`src/rtl/jtpopeye_sync.sv`:
```
// Sync conditioner for jtpopeye_game: registered RGB/blanking, HS/VS, line lock.
// Define JTPOPEYE_SYNC_BLANK_EN to force colour to black during blanking.
module jtpopeye_sync #(
  parameter int HS_START = 16,
  parameter int HS_WIDTH = 48,
  parameter int VS_START = 4,
  parameter int VS_WIDTH = 3
) (
  input  logic       clk,
  input  logic       rst,
  input  logic       pxl2_cen,
  input  logic [2:0] red_i,
  input  logic [2:0] green_i,
  input  logic [2:0] blue_i,
  input  logic       HB_i,
  input  logic       VB_i,
  output logic [2:0] red,
  output logic [2:0] green,
  output logic [2:0] blue,
  output logic       HB,
  output logic       VB,
  output logic       HS,
  output logic       VS,
  output logic [9:0] line_len,
  output logic       locked
);

  localparam logic [10:0] HS_LO = 11'(HS_START);
  localparam logic [10:0] HS_HI = 11'(HS_START + HS_WIDTH);
  localparam logic [6:0]  VS_LO = 7'(VS_START);
  localparam logic [6:0]  VS_HI = 7'(VS_START + VS_WIDTH);

  logic       hb_l;
  logic       vb_l;
  logic [9:0] hcnt;
  logic [5:0] vcnt;
  logic       hvalid;
  logic       vvalid;
  logic [1:0] match_cnt;

  logic       hb_rise;
  logic       vb_rise;
  logic [9:0] hcnt_n;
  logic [5:0] vcnt_n;
  logic       hvalid_n;
  logic       vvalid_n;
  logic       hs_n;
  logic       vs_n;
  logic [9:0] meas;
  logic       meas_en;
  logic [9:0] line_len_n;
  logic [1:0] match_cnt_n;
  logic       locked_n;
  logic       blank;

  always_comb begin
    hb_rise  = HB_i & ~hb_l;
    vb_rise  = VB_i & ~vb_l;
    hvalid_n = hvalid | hb_rise;
    vvalid_n = vvalid | vb_rise;
    blank    = HB_i | VB_i;

    if (hb_rise)
      hcnt_n = '0;
    else if (&hcnt)
      hcnt_n = hcnt;
    else
      hcnt_n = hcnt + 10'd1;

    hs_n = hvalid_n & HB_i
         & ({1'b0, hcnt_n} >= HS_LO)
         & ({1'b0, hcnt_n} <  HS_HI);

    vcnt_n = vcnt;
    if (vb_rise)
      vcnt_n = '0;
    else if (hb_rise && VB_i && !(&vcnt))
      vcnt_n = vcnt + 6'd1;

    // VS only moves on line boundaries, but drops as soon as VB ends
    vs_n = VS;
    if (!VB_i)
      vs_n = 1'b0;
    else if (hb_rise || vb_rise)
      vs_n = vvalid_n
           & ({1'b0, vcnt_n} >= VS_LO)
           & ({1'b0, vcnt_n} <  VS_HI);

    meas    = (&hcnt) ? hcnt : hcnt + 10'd1;
    meas_en = hb_rise & hvalid;

    line_len_n  = line_len;
    match_cnt_n = match_cnt;
    if (meas_en) begin
      // a saturated line is never trusted as a match
      if (meas == line_len && !(&meas)) begin
        if (match_cnt != 2'd3)
          match_cnt_n = match_cnt + 2'd1;
      end else begin
        line_len_n  = meas;
        match_cnt_n = '0;
      end
    end
    locked_n = (match_cnt_n == 2'd3);
  end

  always_ff @(posedge clk) begin
    if (rst) begin
      hb_l      <= 1'b0;
      vb_l      <= 1'b0;
      hcnt      <= '0;
      vcnt      <= '0;
      hvalid    <= 1'b0;
      vvalid    <= 1'b0;
      match_cnt <= '0;
      red       <= '0;
      green     <= '0;
      blue      <= '0;
      HB        <= 1'b0;
      VB        <= 1'b0;
      HS        <= 1'b0;
      VS        <= 1'b0;
      line_len  <= '0;
      locked    <= 1'b0;
    end else if (pxl2_cen) begin
      hb_l      <= HB_i;
      vb_l      <= VB_i;
      hcnt      <= hcnt_n;
      vcnt      <= vcnt_n;
      hvalid    <= hvalid_n;
      vvalid    <= vvalid_n;
      match_cnt <= match_cnt_n;
`ifdef JTPOPEYE_SYNC_BLANK_EN
      red       <= blank ? 3'd0 : red_i;
      green     <= blank ? 3'd0 : green_i;
      blue      <= blank ? 3'd0 : blue_i;
`else
      red       <= red_i;
      green     <= green_i;
      blue      <= blue_i;
`endif
      HB        <= HB_i;
      VB        <= VB_i;
      HS        <= hs_n;
      VS        <= vs_n;
      line_len  <= line_len_n;
      locked    <= locked_n;
    end
  end

  logic unused_blank;
  assign unused_blank = blank;

endmodule
```
`config.mk`:
```
export PLATFORM = ihp-sg13g2
export DESIGN_NAME = jtpopeye_sync
export DESIGN_NICKNAME = d
export VERILOG_FILES = /design/src/rtl/jtpopeye_sync.sv
export SDC_FILE = /design/constraint.sdc
export NUM_CORES = 1
export LEC_CHECK = 0
export BUFFER_PORTS_ARGS = -buffer_cell sg13g2_buf_4
export CAP_MARGIN = 20
export CORE_MARGIN = 24
export CORE_UTILIZATION = 63
export DETAILED_ROUTE_END_ITERATION = 6
export MAX_ROUTING_LAYER = Metal4
export PLACE_DENSITY = 0.88
export SETUP_SLACK_MARGIN = 0.2
export SYNTH_ARGS = -nofsm -noshare
export SYNTH_HDL_FRONTEND = slang
export SYNTH_SLANG_ARGS = --single-unit
```
`constraint.sdc`:
```
create_clock -name clk -period 4 [get_ports clk]
set_input_delay 0.2 -clock clk [delete_from_list [all_inputs] [get_ports clk]]
set_output_delay 0.2 -clock clk [all_outputs]
set_load 0.01 [all_outputs]
```
# Word level (Yosys, flattened, before mapping)
# Cells that the tools add are included.
[classes] addsub=3 n_lt_le_gt_ge=4 eq_ne=4 mux=9 n_bitwise=13 n_reduce_logical=11
[op_table] operator="$mux W10" count=2
[op_table] operator="$reduce_and A10 Y1" count=2
[op_table] operator="$mux W6" count=2
[op_table] operator="$add A10 B1 Y10 const B" count=1
[op_table] operator="$eq A10 B10 Y1" count=1
[op_table] operator="$ge A10 B5 Y1 const B" count=1
[op_table] operator="$lt A10 B7 Y1 const B" count=1
[op_table] operator="$and A1 B1 Y1" count=8
[op_table] operator="$add A6 B1 Y6 const B" count=1
[op_table] operator="$ge A6 B3 Y1 const B" count=1
[op_table] operator="$lt A6 B3 Y1 const B" count=1
[op_table] operator="$mux W2" count=3
[op_table] operator="$reduce_and A6 Y1" count=1
[op_table] operator="$logic_and A1 B1 Y1" count=3
[op_table] operator="$not A1 Y1" count=3
[op_table] operator="$reduce_and A3 Y1" count=1
[op_table] operator="$add A2 B1 Y2 const B" count=1
[op_table] operator="$eq A2 B2 Y1 const B" count=1
[op_table] operator="$logic_not A1 Y1" count=2
[op_table] operator="$mux W1" count=2
[op_table] operator="$ne A2 B1 Y1 const B" count=1
[op_table] operator="$ne A2 B2 Y1 const B" count=1
[op_table] operator="$or A1 B1 Y1" count=2
[op_table] operator="$reduce_and A2 Y1" count=1
[op_table] operator="$logic_or A1 B1 Y1" count=1
[totals] regBits=44 elab_cells=58

# Logic depth before layout (Yosys ltp)
# Gate-level depths: netlist (run 1).
[depth] ltp_word=11 depth_mapped=11

# Worst setup path before layout (run 1)
# No wires, ideal clock.
[synth_timing] kind="reg2reg" from="register hcnt[1]" to="register match_cnt[0]" setup_time_ps=126 arrival_ps=1416 required_ps=3874 setup_slack_ps=2458 stages_incl_launch_ff=11 n_path_buf=3 period_less_slack_ps=1542 cell_sequence="dfrbpq_1 > buf_8 > and4_1 > buf_8 > nand3_1 > mux2_1 > xnor2_1 > nand4_1 > buf_4 > or4_1 > a21oi_1"
[synth_between] elab_chain_cells=7
[synth_lines] item="start, declared" line_no="35" source="logic [9:0] hcnt;"
[synth_lines] item="start signal, assigned" line_no="128" source="hcnt <= hcnt_n;"
[synth_lines] item="$add A10 B1 Y10 / $reduce_and A10 Y1 (equally long branches)" line_no="89" source="meas = (&hcnt) ? hcnt : hcnt + 10'd1;"
[synth_lines] item="$mux W10 (*)" line_no="89"
[synth_lines] item="$reduce_and A10 Y1" line_no="96" source="if (meas == line_len && !(&meas)) begin"
[synth_lines] item="$logic_not A1 Y1" line_no="96"
[synth_lines] item="$logic_and A1 B1 Y1 (*)" line_no="96"
[synth_lines] item="$mux W2 (*)" line_no="96"
[synth_lines] item="$mux W2 (*)" line_no="94" source="if (meas_en) begin"
[synth_lines] item="end signal, assigned" line_no="132" source="match_cnt <= match_cnt_n;"
[synth_lines] item="end, declared" line_no="39" source="logic [1:0] match_cnt;"
# Every way passes the cells marked *; elsewhere a longest branch is shown, timed or not.
# A chain may end at the register's enable or synchronous reset.

# Final worst setup path (run 1)
[layout_timing] from="register hcnt[3]" to="register line_len[2]"
[layout_between] elab_chain_cells=7
[layout_lines] item="$add A10 B1 Y10 / $reduce_and A10 Y1 (equally long branches)" line_no="89"
[layout_lines] item="$mux W10 (*)" line_no="89"
[layout_lines] item="$reduce_and A10 Y1" line_no="96"
[layout_lines] item="$logic_not A1 Y1" line_no="96"
[layout_lines] item="$logic_and A1 B1 Y1" line_no="96"
[layout_lines] item="$not A1 Y1 (no source line)"
[layout_lines] item="$reduce_and A3 Y1 (no source line)"
[layout_lines] item="end signal, assigned" line_no="146" source="line_len <= line_len_n;"
[layout_lines] item="end, declared" line_no="24" source="output logic [9:0] line_len,"
# Marked as above.

==> results of run 1 <==
final cells by class:
type,count,area (um^2)
clock buffers,9,130.6
clock inverters,4,21.77
fillers,372,1755
inverters,21,114.3
multi-input cells,276,2685
flip-flops and latches,44,2156
tie cells,44,319.3
repair buffers,66,747.5
metal layers:
layer	vias up	GRT usage	wire length (um)
Metal1	1478	-	-
Metal4	0	0.002612	603
Metal2	1271	0.1895	5230
Metal5	-	-	0
Metal3	135	0.1121	4345
where the power goes:
group / total, uW / internal (uW) / switching, uW
Sequential: 608 / 604 / 3.93
Combinational: 59.7 / 24.5 / 35.1
Clock: 182 / 85.6 / 96.0
synth_stat cells, types with 2 or more instances:
cell type | count | area share
or2_1 | 5 | 0.0087
nor4_1 | 5 | 0.010
inv_1 | 21 | 0.022
buf_8 | 4 | 0.018
and2_1 | 11 | 0.019
buf_1 | 16 | 0.022
nand3_1 | 24 | 0.042
a221oi_1 | 9 | 0.025
o21ai_1 | 26 | 0.045
or4_1 | 13 | 0.036
nor2b_1 | 7 | 0.012
a21oi_2 | 2 | 0.0055
dfrbpq_1 | 44 | 0.41
a22oi_1 | 5 | 0.010
nand2_1 | 44 | 0.061
mux2_1 | 2 | 0.0069
nor2_1 | 21 | 0.029
xnor2_1 | 3 | 0.0083
or3_1 | 3 | 0.0073
a21oi_1 | 40 | 0.069
nor3_1 | 11 | 0.019
nand3b_1 | 5 | 0.012
xor2_1 | 4 | 0.011
nand2b_1 | 16 | 0.028
and3_1 | 3 | 0.0073
and4_1 | 6 | 0.017
nand4_1 | 10 | 0.021
buf_2 | 6 | 0.010
path summary, 6_finish.rpt:
check / to / cells past startpoint
max reg2reg: line_len[2] / 12
max: line_len[2] / 12
min: red[0] / 3
min reg2reg: vvalid / 2
registers in the layout, summed over array words and instances (netlist names), 2 cells and up:
register	count
vcnt	6
line_len	10
blue	3
green	3
hcnt	10
match_cnt	2
red	3
per-stage QoR:
step | cell area, um^2 | cells | util
after floorplan | 5554 | 412 | -
after global placement | 6022 | 451 | 0.7595
after detailed placement | 6022 | 451 | 0.7595
after CTS | 6174 | 464 | 0.7787
after global routing | 6174 | 464 | 0.7787
final | 6174 | 464 | 0.7787
logic make-up after synthesis:
logic type / share of synthesized area
AND/OR/NAND/NOR: 0.3285
buffers and inverters: 0.07512
multiplexers: 0.006923
other: 0.001385
AO/OA/AOI/OAI: 0.1575
XOR/XNOR: 0.01938
flip-flops: 0.4112
critical path: stages (launching register included):
cell and delay [ns]:
dfrbpq_1 0.26, and4_1 0.26, buf_1 0.18, buf_1 0.19
and4_1 0.22, o21ai_1 0.08, a21oi_1 0.08, nand4_1 0.25
buf_1 0.18, buf_1 0.13, buf_1 0.14, or4_1 0.18
nand3_1 0.05
==> metrics, run 1 <==
outcome finished, final reports clean; via count 2884; Final #Nets 476; placer's final routability congestion estimate 0.6074; Die Span X 139.2 um; GR Util All Layers 0.1024; crit-path max FO 8; Critical Path Start hcnt[3]; area delta synth->final 17.79%; CTS Buf Count 9; flop2flop setup slack 1.69 ns; final hold slack 0.1426 ns; Power Density 137.5 nW/um^2; number of global-route vias before repair 2864; first-pass GRT wire length 16650 um; initial antenna violation count 0; total grt overflow 0; share of cells above drive strength 1 0.1034; Worst Setup Slack, final 1.689 ns; die area 19380 um^2; hpwl dp 7997 um; skew final 0.005184 ns; Period Utilization, post-route 0.5776; RR Startpoint hcnt[3]; PostCTS Resize Cnt 0; slew margin rel. 0.8613; ANT cells 0; Synth Warn # 1; Netlist cell types 31; Clock Tree Root buf_4; largest net degree at the start of global routing 9; unrepaired setup endpoints after global routing no; Max-cap violations 0; final hold violation count 0; Skew-Pair Late Insertion Delay 0.23 ns; final WL 10180 um; Core ar. 7929 um^2; max-fanout violation count 0; Via density 6.216; Post-CTS Setup Inserts 0; CP endpoint kind flop; Seq/Total Area, Yosys 0.4112; FF+latch count, synth 44; average size of a mapped cell 14.21 um^2; most common cell after layout, fill and taps aside buf_4; min-delay src red_i[0]; Worst Hold Class in2reg; most frequent cells in the layout buf_4 (46), dfrbpq_1 (44), tiehi (44), nand2_1 (44), a21oi_1 (40); CTS tree built; Initial DRC Count 298; LEAKAGE 0.1384 uW; Tot Pwr 849.0 uW; worst endpoint required time 4.11 ns; Clock Path Buffers 2; DRC viols 0; Crit Path Class reg2reg; die height 139.2 um; DP Worst Slack 1.754 ns; worst-case vdd ir drop 0.001479 V; fin crit period 2.311 ns; Worst-Margin Slew 0.3477 ns; Worst-path clk slew 0.05 ns; port buffer count 37; std cell rows 23; CP Data Arrival Time 2.42 ns; H-tree depth 3; Post-CTS Hold Buffers 0; Main synth FF type dfrbpq_1; tap cells 0; Initial Util 0.6611; DR pass1 iterations 5; Mapped Area 5242 um^2; final setup fails 0; final slew viol count 0; final setup TNS 0 ns; Synth Instances 369; startpoint types flop; # IOs 38; clk sink count 44; Detail Route Antenna Nets 0; DR WL/cell 21.94 um; fmax 432.8 MHz
Note: power is estimated with default switching activity, not from simulation.
==> run 2: changes to the inputs <==
--- a/config.mk
+++ b/config.mk
@@ -5,13 +5,14 @@
 export SDC_FILE = /design/constraint.sdc
 export NUM_CORES = 1
 export LEC_CHECK = 0
+export ABC_AREA = 1
 export BUFFER_PORTS_ARGS = -buffer_cell sg13g2_buf_4
 export CAP_MARGIN = 20
 export CORE_MARGIN = 24
-export CORE_UTILIZATION = 63
+export CORE_UTILIZATION = 58
 export DETAILED_ROUTE_END_ITERATION = 6
 export MAX_ROUTING_LAYER = Metal4
-export PLACE_DENSITY = 0.88
+export PLACE_DENSITY = 0.83
 export SETUP_SLACK_MARGIN = 0.2
 export SYNTH_ARGS = -nofsm -noshare
 export SYNTH_HDL_FRONTEND = slang
==> constraint.sdc (replaced) <==
create_clock -name clk -period 2.16 [get_ports clk]
set_input_delay 0.108 -clock clk [delete_from_list [all_inputs] [get_ports clk]]
set_output_delay 0.108 -clock clk [all_outputs]
set_load 0.01 [all_outputs]
==> run 2 against run 1 <==
Effect of this change:
- combinational power grew to 2.7 times the previous value
- design area decreased by 4.7%
- first-iteration DRC count shrank 49%
- largest power group unchanged
- clock skew up 0.0016 ns
- non-clock buffer count up 12
- sequential cell count unchanged
- fmax up 22%
- total power increased by 95%
- via count decreased by 14%
- critical path depth rose by 5
- sequential share of layout area is 1.8 points higher
==> metrics, run 2 <==
DRC viols 0 (unchanged); H-tree depth 3 (unchanged); std cell rows 22 (-4.3%); GR Metal3 Demand/Resource 0.1026 (-0.009458); final std cells w/o fill 457 (-1.5%); Metal4 usage 0.001416 (-0.001195); hpwl dp 6928 um (-13%); final hold violation count 0 (unchanged); Placed Cells 425 (-5.8%); via count 2481 (-14%); Period Utilization, post-route 0.8771 (+0.2995); unrepaired setup endpoints after global routing yes; worst endpoint required time 2.27 ns (-1.84 ns); largest net degree at the start of global routing 9 (unchanged); Mapped Area 4621 um^2 (-12%); Initial DRC Count 153 (-49%); max-fanout violation count 0 (unchanged); CTS Buf Count 9 (unchanged); fmax 527.8 MHz (+22%); startpoint types flop; most common cell after layout, fill and taps aside inv_1; CTS tree built; Post-CTS Hold Buffers 0 (unchanged); FF+latch count, synth 44 (unchanged); Synth Warn # 1 (unchanged); Top Usage Layer GRT Metal2; Initial Util 0.6258 (-0.03530); worst-case vdd ir drop 0.004622 V (+210%); tap cells 0 (unchanged); ANT cells 0 (unchanged); Detail Route Antenna Nets 0 (unchanged); placer's final routability congestion estimate 0.5926 (-2.4%); fin crit period 1.895 ns (-0.4159 ns); Crit Path Class reg2reg; Largest regs hcnt (10), line_len (10), vcnt (6); average size of a mapped cell 13.67 um^2 (-3.8%); Worst Hold Class in2reg; area leader, netlist dfrbpq_1; Clock Path Buffers 2 (unchanged); Worst-path clk slew 0.05 ns (about the same); die height 137.3 um (-1.4%); first-pass GRT wire length 14000 um (-16%); number of global-route vias before repair 2404 (-16%); Power Density 281.0 nW/um^2 (+100%); Worst-Margin Slew 0.2805 ns (-0.06717 ns); initial antenna violation count 0 (unchanged); CP Data Arrival Time 2.00 ns (-0.42 ns); CP endpoint kind flop; most frequent cells in the layout inv_1 (57), nand2_1 (51), buf_4 (47); Clock Tree Root buf_4; Via density 5.429 (-13%); GR Util All Layers 0.08809 (-0.01429); final hold slack 0.03377 ns (-0.1088 ns); crit-path max FO 8 (unchanged); final WL 9226 um (-9.4%); outcome finished, final reports clean; # IOs 38 (unchanged); Core ar. 7385 um^2 (-6.9%); Max-cap violations 0 (unchanged); slew margin rel. 0.8881 (+0.02679); final setup fails 0 (unchanged); Post-synth top cells inv_1 (54), nand2_1 (54), dfrbpq_1 (44), nor2_1 (37), a21oi_1 (33); Synth Instances 338 (-8.4%); final setup TNS 0 ns (unchanged); Main synth FF type dfrbpq_1; Seq/Total Area, Yosys 0.4665 (+0.05523); final slew viol count 0 (unchanged); DR pass1 iterations 4 (-1); DR WL/cell 20.19 um (-8.0%); Die Span X 137.3 um (-1.4%); skew final 0.006781 ns (+0.001598 ns); Final #Nets 469 (-1.5%); synth top area cells dfrbpq_1 (47%), nand2_1 (8.5%), a21oi_1 (6.5%), inv_1 (6.4%), nor2_1 (5.8%); port buffer count 37 (unchanged); DP Worst Slack 0.1076 ns (-1.647 ns); Netlist cell types 24 (-23%); Skew-Pair Late Insertion Delay 0.23 ns (about the same); clk sink count 44 (unchanged); Worst Setup Slack, final 0.2654 ns (-1.424 ns); share of cells above drive strength 1 0.1882 (+0.08474); post-synth top area share 0.4665 (+0.05523); LEAKAGE 0.1312 uW (-5.2%); total grt overflow 0 (unchanged); die area 18840 um^2 (-2.8%); area delta synth->final 27.37%; Metal2 Usage GRT 0.1560 (-0.03342)
==> run 2: changes by cell type in the layout (fill, tap and decap cells not counted), moves of 6 or more <==
cell	delta
a21oi_1	-7
a221oi_1	-9
and2_1	-11
and4_1	-6
inv_1	+32
nand2_1	+7
nand2_2	+7
nand2b_1	-14
nand3_1	-10
nor2_1	+11
nor2_2	+15
nor2b_1	-7
or4_1	-13
==> run 2: where the power goes <==
group / total [uW] / internal, uW / switching (uW)
Combinational: 159 / 67.4 / 91.1
Sequential: 1150 / 1130 / 15.9
Clock: 345 / 159 / 186
==> run 2: what timing repair did <==
action,CTS,global route
endpoints found under the hold margin,0,0
setup buffers,4,15
pin swaps,1,7
endpoints found under the setup margin,10,13
resized for setup,3,24
==> run 2: layout make-up <==
type,instances,area [um^2]
clock buffers,9,130.6
clock inverters,4,21.77
multi-input cells,223,2052
tie cells,44,319.3
repair buffers,78,898.1
fillers,312,1499
flip-flops and latches,44,2161
inverters,55,303.0
==> run 2: stage by stage <==
| step | power, uW | instance area [um^2] | utilization |
|---|---|---|---|
| after floorplan | 1248 | 4933 | - |
| after global placement | 1304 | 5489 | 0.7432 |
| after detailed placement | 1308 | 5489 | 0.7432 |
| after CTS | 1650 | 5675 | 0.7686 |
| after global routing | 1714 | 5886 | 0.7971 |
| final | 1654 | 5886 | 0.7971 |
==> run 2: metal layers <==
| metal | routed length, um | part of all wire |
|---|---|---|
| Metal2 | 4855 | 0.53 |
| Metal3 | 4016 | 0.44 |
| Metal4 | 354 | 0.038 |
| Metal5 | 0 | 0 |
==> run 2: path summary, 6_finish.rpt <==
path / from / end / slack (ns) / cells after the start
max reg2reg: hcnt[0] / line_len[9] / 0.27 / 17
max: hcnt[0] / line_len[9] / 0.27 / 17
min reg2reg: HS / HS / 0.31 / 2
min: rst / hvalid / 0.03 / 2
==> run 2: logic make-up (layout without fill, tap and decap cells) <==
family                    Yosys count  in the layout  synth area share
AOI/OAI and AO/OA                  62             62            0.1244
xor gates and xnor gates           11             11           0.03455
and+or+nand+nor                   150            150            0.2772
DFF                                44             44            0.4665
buffers and inverters              70            146           0.09580
other                               1             44          0.001571
==> run 2: worst max-delay path: stages, from the launching register on <==
cell and delay [ns]:
dfrbpq_2 0.20, nand2_2 0.07, nor3_2 0.10, nand3_1 0.13, nor3_2 0.13, nand3_1 0.12
buf_2 0.13, buf_8 0.08, nand2_2 0.04, xnor2_1 0.09, nand2_1 0.08, nor3_2 0.09
nand3_1 0.14, buf_2 0.12, buf_8 0.08, nand4_1 0.04, nand2_1 0.07, nor2_2 0.05
